===== src/rtl/alarm_pkg.sv =====
// rtl/alarm_pkg.sv - shared constants for the alarm time-keeping counters
package alarm_pkg;

  localparam logic DIR_UP   = 1'b1;
  localparam logic DIR_DOWN = 1'b0;

  localparam int MODE_WRAP = 0;
  localparam int MODE_SAT  = 1;

  localparam int SEC_MOD = 60;
  localparam int MIN_MOD = 60;
  localparam int HR_MOD  = 24;

endpackage


===== src/rtl/mod_updown_counter.sv =====
// rtl/mod_updown_counter.sv - modulo-N up/down counter with clear, load, saturate and cascade outputs
module mod_updown_counter
  import alarm_pkg::*;
#(
  parameter int WIDTH     = 6,
  parameter int MODULUS   = 60,
  parameter int SATURATE  = MODE_WRAP,
  parameter int RESET_VAL = 0
) (
  input  logic             clk,
  input  logic             rst,
  input  logic             en,
  input  logic             up_dn,
  input  logic             clr,
  input  logic             load,
  input  logic [WIDTH-1:0] load_val,
  output logic [WIDTH-1:0] Q,
  output logic             tc,
  output logic             wrap,
  output logic             at_limit
);

  if (WIDTH < 1 || MODULUS < 2 || longint'(MODULUS) > (longint'(1) << WIDTH) ||
      RESET_VAL < 0 || RESET_VAL >= MODULUS ||
      (SATURATE != MODE_WRAP && SATURATE != MODE_SAT)) begin : g_bad_params
    $error("mod_updown_counter: illegal WIDTH/MODULUS/SATURATE/RESET_VAL combination");
  end

  localparam logic [WIDTH-1:0] MAX_VAL   = WIDTH'(MODULUS - 1);
  localparam logic [WIDTH-1:0] RST_Q     = WIDTH'(RESET_VAL);
  localparam bit               WRAP_MODE = (SATURATE == MODE_WRAP);

  logic [WIDTH-1:0] q_q, q_d;
  logic             wrap_q, wrap_d;
  logic             limit;
  logic             step;

  assign limit    = (up_dn == DIR_UP) ? (q_q == MAX_VAL) : (q_q == '0);
  assign step     = en & ~clr & ~load;
  assign at_limit = limit;
  assign tc       = step & limit;

  always_comb begin
    q_d    = q_q;
    wrap_d = tc & WRAP_MODE;
    if (clr) begin
      q_d = '0;
    end else if (load) begin
      // Clamp keeps Q inside 0..MODULUS-1 whatever the loader supplies.
      q_d = (load_val > MAX_VAL) ? MAX_VAL : load_val;
    end else if (en) begin
      if (limit) begin
        if (WRAP_MODE) begin
          q_d = (up_dn == DIR_UP) ? '0 : MAX_VAL;
        end
      end else begin
        q_d = (up_dn == DIR_UP) ? q_q + 1'b1 : q_q - 1'b1;
      end
    end
  end

  always_ff @(posedge clk or posedge rst) begin
    if (rst) begin
      q_q    <= RST_Q;
      wrap_q <= 1'b0;
    end else begin
      q_q    <= q_d;
      wrap_q <= wrap_d;
    end
  end

  assign Q    = q_q;
  assign wrap = wrap_q;

endmodule


===== config.mk =====
export PLATFORM = ihp-sg13g2
export DESIGN_NAME = mod_updown_counter
export DESIGN_NICKNAME = d
export VERILOG_FILES = /design/src/rtl/alarm_pkg.sv /design/src/rtl/mod_updown_counter.sv
export SDC_FILE = /design/constraint.sdc
export NUM_CORES = 1
export LEC_CHECK = 0
export BUFFER_PORTS_ARGS = -buffer_cell sg13g2_buf_2
export CORE_AREA = 18 18 81 84
export DETAILED_ROUTE_END_ITERATION = 12
export DIE_AREA = 0 0 99 102
export RECOVER_POWER = 50
export SYNTH_ARGS = -nofsm -noshare
export SYNTH_HDL_FRONTEND = slang
export SYNTH_SLANG_ARGS = --single-unit

===== constraint.sdc =====
create_clock -name clk -period 1.2 [get_ports clk]
set_input_delay 0.12 -clock clk [delete_from_list [all_inputs] [get_ports clk]]
set_output_delay 0.12 -clock clk [all_outputs]
set_load 0.02 [all_outputs]

==> results.txt, run 1 <==
----------------------------------------------------
[Power and ir drop]
  Cell Int Power ... 446 uW
  Combinational power share ... 22.9%
  Power, Total ... 597 uW
  Leakage Power ... 0.172 uW
  Clk network pwr share ... around a fifth
  Sw power ... 151 uW
  Max rail drop VDD ... 2190 uV
  Pwr/cell area ... 468 nW/um^2
  Sequential share of power ... 58.5%
  Net switching fraction of the power ... 25.2%

[Detailed routing]
  Total DRC errors in the routed layout ... 0
  DR vias/cell ... 6.14
  Post-detailed-route wirelength per cell ... approximately 25 um
  Post-route ant nets ... 0
  Total via count in the routed design ... 626
  First-pass detailed-route iteration total ... 4
  Routed Wire Length ... 2.57 mm
  Violation count after the first detailed-route iteration ... 37

[Synth]
  Synth warn ... 1
  Post-Syn Area ... between 1000 and 1500 um^2
  Average cell area after synthesis ... 14.3 um^2
  Number of distinct library cells after synthesis ... 27
  Number of nets produced by synthesis ... 83
  Post-Syn Instances ... around 70
  Post-synthesis sequential area ratio ... 33.8%
  Register bit total from synthesis ... 7

[Placement]
  Final weighted congestion of routability-driven global placement ... a little under 0.5
  Count of buffers from port buffering ... 20
  Total half-perimeter wirelength after legalization and detailed placement ... a little over 2 mm
  Setup slack after placement ... 0.0915 ns
  Total instance count after detailed placement ... between 90 and 100

[Clock tree]
  Clk sinks ... 7
  Clock tree root buffer cell ... sg13g2_buf_2
  Max clock buf depth ... 2
  Clock-pin slew of the registers on the worst-case setup and hold paths ... 0.05 ns
  Clock tree from TritonCTS ... done
  H-tree levels ... 1
  Number of hold-repair buffers added at the cts stage ... 0
  Skew-Pair Late Insertion Delay ... 0.16 ns
  Number of clock buffers inserted by TritonCTS ... 3

[Global routing]
  Via count of the first global-routing pass ... between 600 and 700
  Number of antenna violations at the first check in global routing ... 0
  GRT Util Overall ... 3.77%
  Largest net degree at the start of global routing ... 9
  First-pass GRT wire length ... 4.10 mm
  Sum of overflow across all layers after global routing ... 0

[Worst setup path]
  Slowest cell delay on critical path ... 0.23 ns
  Worst path buffer plus inverter count ... 2
  Crit. End Element ... output port
  Cell-by-cell trace of the critical path ... nor3_2, a22oi_1, buf_2, nor4_2, buf_2
  Worst path required time ... 1.08 ns
  Worst-path cell with the longest stage delay ... sg13g2_dfrbpq_1
  Cell family contributing the most delay on the critical path ... simple AND/OR/NAND/NOR gates
  Crit path DAT ... 1.00 ns
  WS Path Type ... flop to output port
  Cell repeated most along the worst path ... sg13g2_buf_2
  Startpoint types ... flop
  Critical Path Fanout Max ... 6

[STA]
  Skew final ... 0.00544 ns
  Slew Limit Fails ... 0
  Minimum period implied by the final worst setup slack ... ~1.1 ns
  Final period utilization ... 93.4%
  Headroom to the max-slew limit ... a little over 90%
  Max-fanout violation count ... 0
  Slack of the critical path ... 0.0787 ns
  Highest Clock Rate ... 0.892 GHz
  Actual transition at the worst max-transition pin ... 0.209 ns
  Final setup viols ... 0
  Hold Fails Final Rpt ... 0

[Floorplanning]
  Die width ... 99 um
  Die Y ... 102 um
  Tap cell count ... 0
  Number of placement rows ... 17
  Area enclosed by the die boundary ... 10100 um^2
  Number of top-level pins ... 21
  Total core area ... 4010 um^2
  Effective utilization at floorplan ... about a quarter

[Flow run]
  Number of max-cap violations ... 0

[Min path]
  Worst min-delay path category ... primary input to flop

[Cells and area]
  Fraction of final layout cells sized beyond drive strength 1 ... a little over 30%
  Most common cell after layout, fill and taps aside ... sg13g2_buf_2
  Count of antenna diodes in the layout ... 0
  Relative area change from synthesis to final layout ... 25.5%
  Most frequent cells in the layout ... sg13g2_buf_2 (22), sg13g2_buf_1 (10), sg13g2_inv_1 (8)
  Utilization after layout ... a little under a third
  Finished Layout Cells ... about 100
  Final layout net count ... approximately 120

[Run status]
  Status ... complete, no violations

----------------------------------------------------
## synth_stat cells
library cell     instances  area, um^2
sg13g2_dfrbpq_1          7         343
sg13g2_inv_1             7        38.1
sg13g2_nor2_1            7        50.8
sg13g2_o21ai_1           7        63.5
sg13g2_a21oi_1           5        45.4
sg13g2_nand2_1           5        36.3
sg13g2_a221oi_1          3        43.5
sg13g2_and3_1            3        38.1
sg13g2_nand3b_1          3        38.1
sg13g2_a21o_1            2        25.4
sg13g2_a22oi_1           2        21.7
sg13g2_nand3_1           2        18.1
sg13g2_nand4_1           2        21.8
sg13g2_nor3_2            2        32.7
sg13g2_nor4_1            2        21.8
sg13g2_and2_1            1        9.07
sg13g2_and4_2            1        16.3
sg13g2_buf_2             1        9.07
sg13g2_buf_8             1        23.6
sg13g2_mux2_1            1        18.1
sg13g2_mux2_2            1        20.0
sg13g2_nand2b_1          1        9.07
sg13g2_nor3_1            1        9.07
sg13g2_nor4_2            1        21.8
sg13g2_or3_1             1        12.7
sg13g2_xnor2_1           1        14.5
sg13g2_xor2_1            1        14.5
## layer usage
metal	routed length [um]	GRT usage (%)	share of wire [%]	vias up
Metal5	0	0	0	-
Metal4	67	0.188	2.6	0
Metal3	1030	4.87	40	12
Metal2	1470	10.6	57	288
Metal1	-	-	-	326
## path summary, 6_finish.rpt
check,slack [ns],start,cells after the start,to
setup / recovery,0.08,Q[5]$_DFFE_PP0P_,5,tc
hold / removal,0.13,clr,2,Q[1]$_DFFE_PP0P_
setup reg to reg,0.14,Q[0]$_DFFE_PP0P_,6,Q[4]$_DFFE_PP0P_
hold reg to reg,0.40,Q[0]$_DFFE_PP0P_,2,Q[0]$_DFFE_PP0P_
max in group asynchronous,0.84,rst,2,wrap$_DFF_PP0_
min in group asynchronous,0.33,rst,2,Q[1]$_DFFE_PP0P_
## what timing repair did
item / 4_1_cts / 5_1_grt
pin swaps: 1 / 1
resized for setup: 2 / 1
setup buffers: 1 / 4
endpoints found under the setup margin: 1 / 3
## worst reg2reg max path: stages, from the launching register on
cell,delay [ns]
sg13g2_dfrbpq_2,0.22
sg13g2_buf_1,0.09
sg13g2_nor4_2,0.17
sg13g2_nand4_1,0.20
sg13g2_a21o_1,0.15
sg13g2_o21ai_1,0.04
sg13g2_a21o_1,0.08
## state kept, by name (all words and copies together) (netlist names)
signal  cells
Q           6
wrap        1
## per-stage QoR
step	TNS, ns	hold slack [ns]	instance area, um^2
floorplan	0	0.173	1030
global placement	0	0.289	1200
detailed placement	0	0.290	1200
CTS	0	0.120	1250
global route	-0.000326	0.120	1280
finish	0	0.125	1280
## power groups by stage
stage          logic (uW)  clock network [uW]  registers, uW
2_1_floorplan        70.4                   0            362
3_3_place_gp          126                   0            352
3_5_place_dp          128                   0            353
4_1_cts               131                 114            350
5_1_grt               153                 124            350
6_report              137                 111            349
## logic make-up after synthesis
kind of cell / count (synthesis) / synth area share (%)
multiplexers: 2 / 3.75
AO/OA/AOI/OAI: 19 / 19.6
XOR/XNOR: 2 / 2.86
buffers and inverters: 9 / 6.96
AND/OR/NAND/NOR: 32 / 33.0
flip-flops: 7 / 33.8
## area by class of cell
class,instances,area [um^2]
clock buffer,3,27.2
clock inverter,1,5.44
fill,290,2730
inverter,7,38.1
multi-input combinational,55,613
sequential,7,347
timing repair buffer,29,245
Note: power is estimated with default switching activity, not from simulation.
==> run 2, diff against run 1 <==
--- a/config.mk
+++ b/config.mk
@@ -5,11 +5,14 @@
 export SDC_FILE = /design/constraint.sdc
 export NUM_CORES = 1
 export LEC_CHECK = 0
+export ABC_AREA = 1
 export BUFFER_PORTS_ARGS = -buffer_cell sg13g2_buf_2
 export CORE_AREA = 18 18 81 84
 export DETAILED_ROUTE_END_ITERATION = 12
 export DIE_AREA = 0 0 99 102
+export GPL_TIMING_DRIVEN = 1
 export RECOVER_POWER = 50
+export SETUP_SLACK_MARGIN = 0.5
 export SYNTH_ARGS = -nofsm -noshare
 export SYNTH_HDL_FRONTEND = slang
 export SYNTH_SLANG_ARGS = --single-unit
==> run 2 against run 1 <==
  * Critical path depth up 7
  * Highest routed layer is now Metal5
  * First-iteration DRC count is 35% higher
  * Clock skew increased by 0.0010 ns
  * Die area did not move
  * Cell area rose by 22%
  * Worst hold slack gained 0.00092 ns
  * Global-route usage grew 0.73 points
  * Sequential power grew 5%
  * Non-clock buffer count grew 10
  * Combinational power up 80%
  * Register-to-register slack worse by 0.06 ns
  * Routed wire length grew 16%
  * Critical path type is now flop to flop
==> results.txt, run 2 <==
----------------------------------------------------
[Synth]
  Post-synthesis compound-gate area fraction ... a little under a tenth
  Number of distinct library cells after synthesis ... 23
  Synth area leaders ... sg13g2_dfrbpq_1 (29%), sg13g2_nand2_1 (17%), sg13g2_o21ai_1 (8.5%), sg13g2_nand3_1 (7.8%), sg13g2_inv_1 (6.0%)
  Register bit total from synthesis ... 7
  Dominant cell by count in the synthesized netlist ... sg13g2_nand2_1
  Synth warn ... 1
  Share of the synthesized area in the top cell type ... 29.3%
  Average cell area after synthesis ... 11.9 um^2
  Post-Syn Instances ... 98
  Ys flop type ... sg13g2_dfrbpq_1
  Post-synthesis sequential area ratio ... 29.3%
  Cell accounting for the most synthesized area ... sg13g2_dfrbpq_1
  Number of nets produced by synthesis ... 110
  Xor and xnor fraction of the mapped netlist area ... 6.20%
  Synthesized-area fraction occupied by and/or/nand/nor cells ... 42.2%
  Main combinational cell family by area after synthesis ... simple AND/OR/NAND/NOR gates
  Commonest cells post-synth ... sg13g2_nand2_1 (28), sg13g2_inv_1 (13), sg13g2_o21ai_1 (11)
  Post-Syn Area ... 1170 um^2
  Mux share of post-synthesis cell area ... 0%

[Cells and area]
  Finished Layout Cells ... 140
  Fraction of final layout cells sized beyond drive strength 1 ... between 30% and 40%
  Relative area change from synthesis to final layout ... 33.0%
  Final layout net count ... 153
  Most frequent cells in the layout ... sg13g2_nand2_1 (25), sg13g2_buf_2 (25), sg13g2_buf_1 (15)
  Count of antenna diodes in the layout ... 0
  Summed area of non-filler cells in the final layout ... ~1600 um^2
  Number of flip-flops in the largest register ... 6

[Power and ir drop]
  Cell Int Power ... 508 uW
  Sequential share of power ... 50.6%
  Leakage Power ... 0.156 uW
  Combinational power share ... around 34%
  Sw power ... roughly 220 uW
  Clk network pwr share ... 15.3%
  Net switching fraction of the power ... 29.8%
  Pwr/cell area ... 465 nW/um^2
  Max rail drop VDD ... 2330 uV

[Min path]
  Worst min-delay path category ... primary input to flop
  Startpoint of the most critical hold path ... clr

[Placement]
  Setup slack after placement ... 0.105 ns
  Total instance count after detailed placement ... 118
  Final weighted congestion of routability-driven global placement ... between 0.5 and 0.6
  DP Area ... 1340 um^2
  Total half-perimeter wirelength after legalization and detailed placement ... 2.22 mm
  Count of buffers from port buffering ... 20

[Detailed routing]
  DR vias/cell ... 5.58
  Violation count after the first detailed-route iteration ... 50
  Post-detailed-route wirelength per cell ... 21.3 um
  Routed Wire Length ... 2.99 mm
  Total via count in the routed design ... 781
  Post-route ant nets ... 0
  Total DRC errors in the routed layout ... 0
  First-pass detailed-route iteration total ... 4

[Global routing]
  Sum of overflow across all layers after global routing ... 0
  Via count of the first global-routing pass ... 845
  Number of antenna violations at the first check in global routing ... 0
  GRT Util Overall ... 4.50%
  Largest net degree at the start of global routing ... 8
  First-pass GRT wire length ... about 5 mm

[STA]
  Headroom to the max-slew limit ... between 90% and 100%
  Final period utilization ... ~94%
  Minimum period implied by the final worst setup slack ... 1.12 ns
  Skew final ... 0.00644 ns
  Highest Clock Rate ... a little under 0.9 GHz
  Slew Limit Fails ... 0
  Slack of the critical path ... 0.0759 ns
  Final-layout worst hold slack ... 0.126 ns
  Hold Fails Final Rpt ... 0
  Actual transition at the worst max-transition pin ... 0.221 ns
  Fin Setup TNS ... 0 ns
  Final setup viols ... 0
  Max-fanout violation count ... 0
  Unrepaired setup endpoints after global routing ... true

[Clock tree]
  H-tree levels ... 1
  Clock-pin slew of the registers on the worst-case setup and hold paths ... 0.05 ns
  Max clock buf depth ... 2
  Clock tree from TritonCTS ... done
  Number of hold-repair buffers added at the cts stage ... 0
  Number of clock buffers inserted by TritonCTS ... 3
  Clock tree root buffer cell ... sg13g2_buf_2
  Skew-Pair Late Insertion Delay ... 0.15 ns
  Clk sinks ... 7

[Worst setup path]
  Critical Path Fanout Max ... 4
  Startpoint of the most critical register-to-register path ... Q[2]$_DFFE_PP0P_
  Worst path required time ... 1.25 ns
  Crit. End Element ... flop
  Source of the critical timing path ... Q[2]$_DFFE_PP0P_
  Crit path DAT ... 1.17 ns
  WS Path Type ... flop to flop
  Startpoint types ... flop

[Floorplanning]
  Number of top-level pins ... 21
  Die Y ... 102 um
  Number of placement rows ... 17
  Total core area ... 4010 um^2
  Effective utilization at floorplan ... between 20% and 30%
  Die width ... 99 um
  Tap cell count ... 0
  Area enclosed by the die boundary ... 10100 um^2

[Flow run]
  Number of max-cap violations ... 0

[Run status]
  Status ... complete, no violations

----------------------------------------------------
## run 2: cell count changes after synthesis, moves of 3 or more
| cell | change |
|---|---|
| sg13g2_a21oi_1 | -4 |
| sg13g2_a221oi_1 | -3 |
| sg13g2_and3_1 | -3 |
| sg13g2_inv_1 | +6 |
| sg13g2_nand2_1 | +23 |
| sg13g2_nand3_1 | +8 |
| sg13g2_nor2_2 | +3 |
| sg13g2_o21ai_1 | +4 |
## run 2: final cells by class
type	count	area, um^2
Sequential cell	7	354
Multi-Input combinational cell	74	704
Clock buffer	3	27.2
Inverter	16	111
Clock inverter	1	5.44
Fill cell	291	2450
Timing Repair Buffer	39	356
## run 2: stage by stage
| step | utilization (%) | power, uW |
|---|---|---|
| global placement | 33.3 | 567 |
| finish | 38.8 | 724 |
| detailed placement | 33.3 | 569 |
| floorplan | - | 509 |
| CTS | 37.6 | 706 |
| global route | 38.8 | 768 |
## run 2: cell families after synthesis
group	after synthesis
AND/OR/NAND/NOR	57
XOR/XNOR	5
buffers and inverters	17
AO/OA/AOI/OAI	12
flip-flops	7
## run 2: path summary, 6_finish.rpt
path / to / slack [ns] / cells after the start
worst max-delay path: Q[2]$_DFFE_PP0P_ / 0.08 / 12
worst min-delay path: wrap$_DFF_PP0_ / 0.13 / 2
worst max register to register: Q[2]$_DFFE_PP0P_ / 0.08 / 12
worst min register to register: Q[5]$_DFFE_PP0P_ / 0.34 / 2
max in group asynchronous: Q[5]$_DFFE_PP0P_ / 0.84 / 2
min in group asynchronous: Q[2]$_DFFE_PP0P_ / 0.33 / 2
## run 2: timing repair
action                                  in CTS  in global routing
gates resized for setup                      6                  5
endpoints found under the setup margin       8                 11
setup buffers                               14                  4
gates cloned                                 0                  0
pin swaps                                    8                  5
endpoints found under the hold margin        0                  0
## run 2: metal layers
layer / up-vias / global-route usage, % / routed length [um]
Metal4: 2 / 0 / 153
Metal5: - / 0 / 2
Metal1: 402 / - / -
Metal2: 343 / 11.1 / 1500
Metal3: 34 / 7.25 / 1330
## run 2: power by group through the flow
| stage | registers, uW | logic [uW] | clock network (uW) |
|---|---|---|---|
| CTS | 368 | 225 | 113 |
| global placement | 378 | 188 | 0 |
| global route | 368 | 276 | 124 |
| finish | 366 | 247 | 111 |
| detailed placement | 378 | 191 | 0 |
| floorplan | 384 | 124 | 0 |
## run 2: worst max-delay path, cell delays in order, from the launching register on
cell,delay (ns)
sg13g2_dfrbpq_2,0.21
sg13g2_inv_2,0.04
sg13g2_nand2_2,0.04
sg13g2_nor4_2,0.16
sg13g2_buf_1,0.11
sg13g2_buf_1,0.07
sg13g2_buf_1,0.07
sg13g2_nor2_2,0.05
sg13g2_buf_1,0.09
sg13g2_nand2_2,0.03
sg13g2_o21ai_1,0.06
sg13g2_nand2_1,0.04
sg13g2_nand2_1,0.04
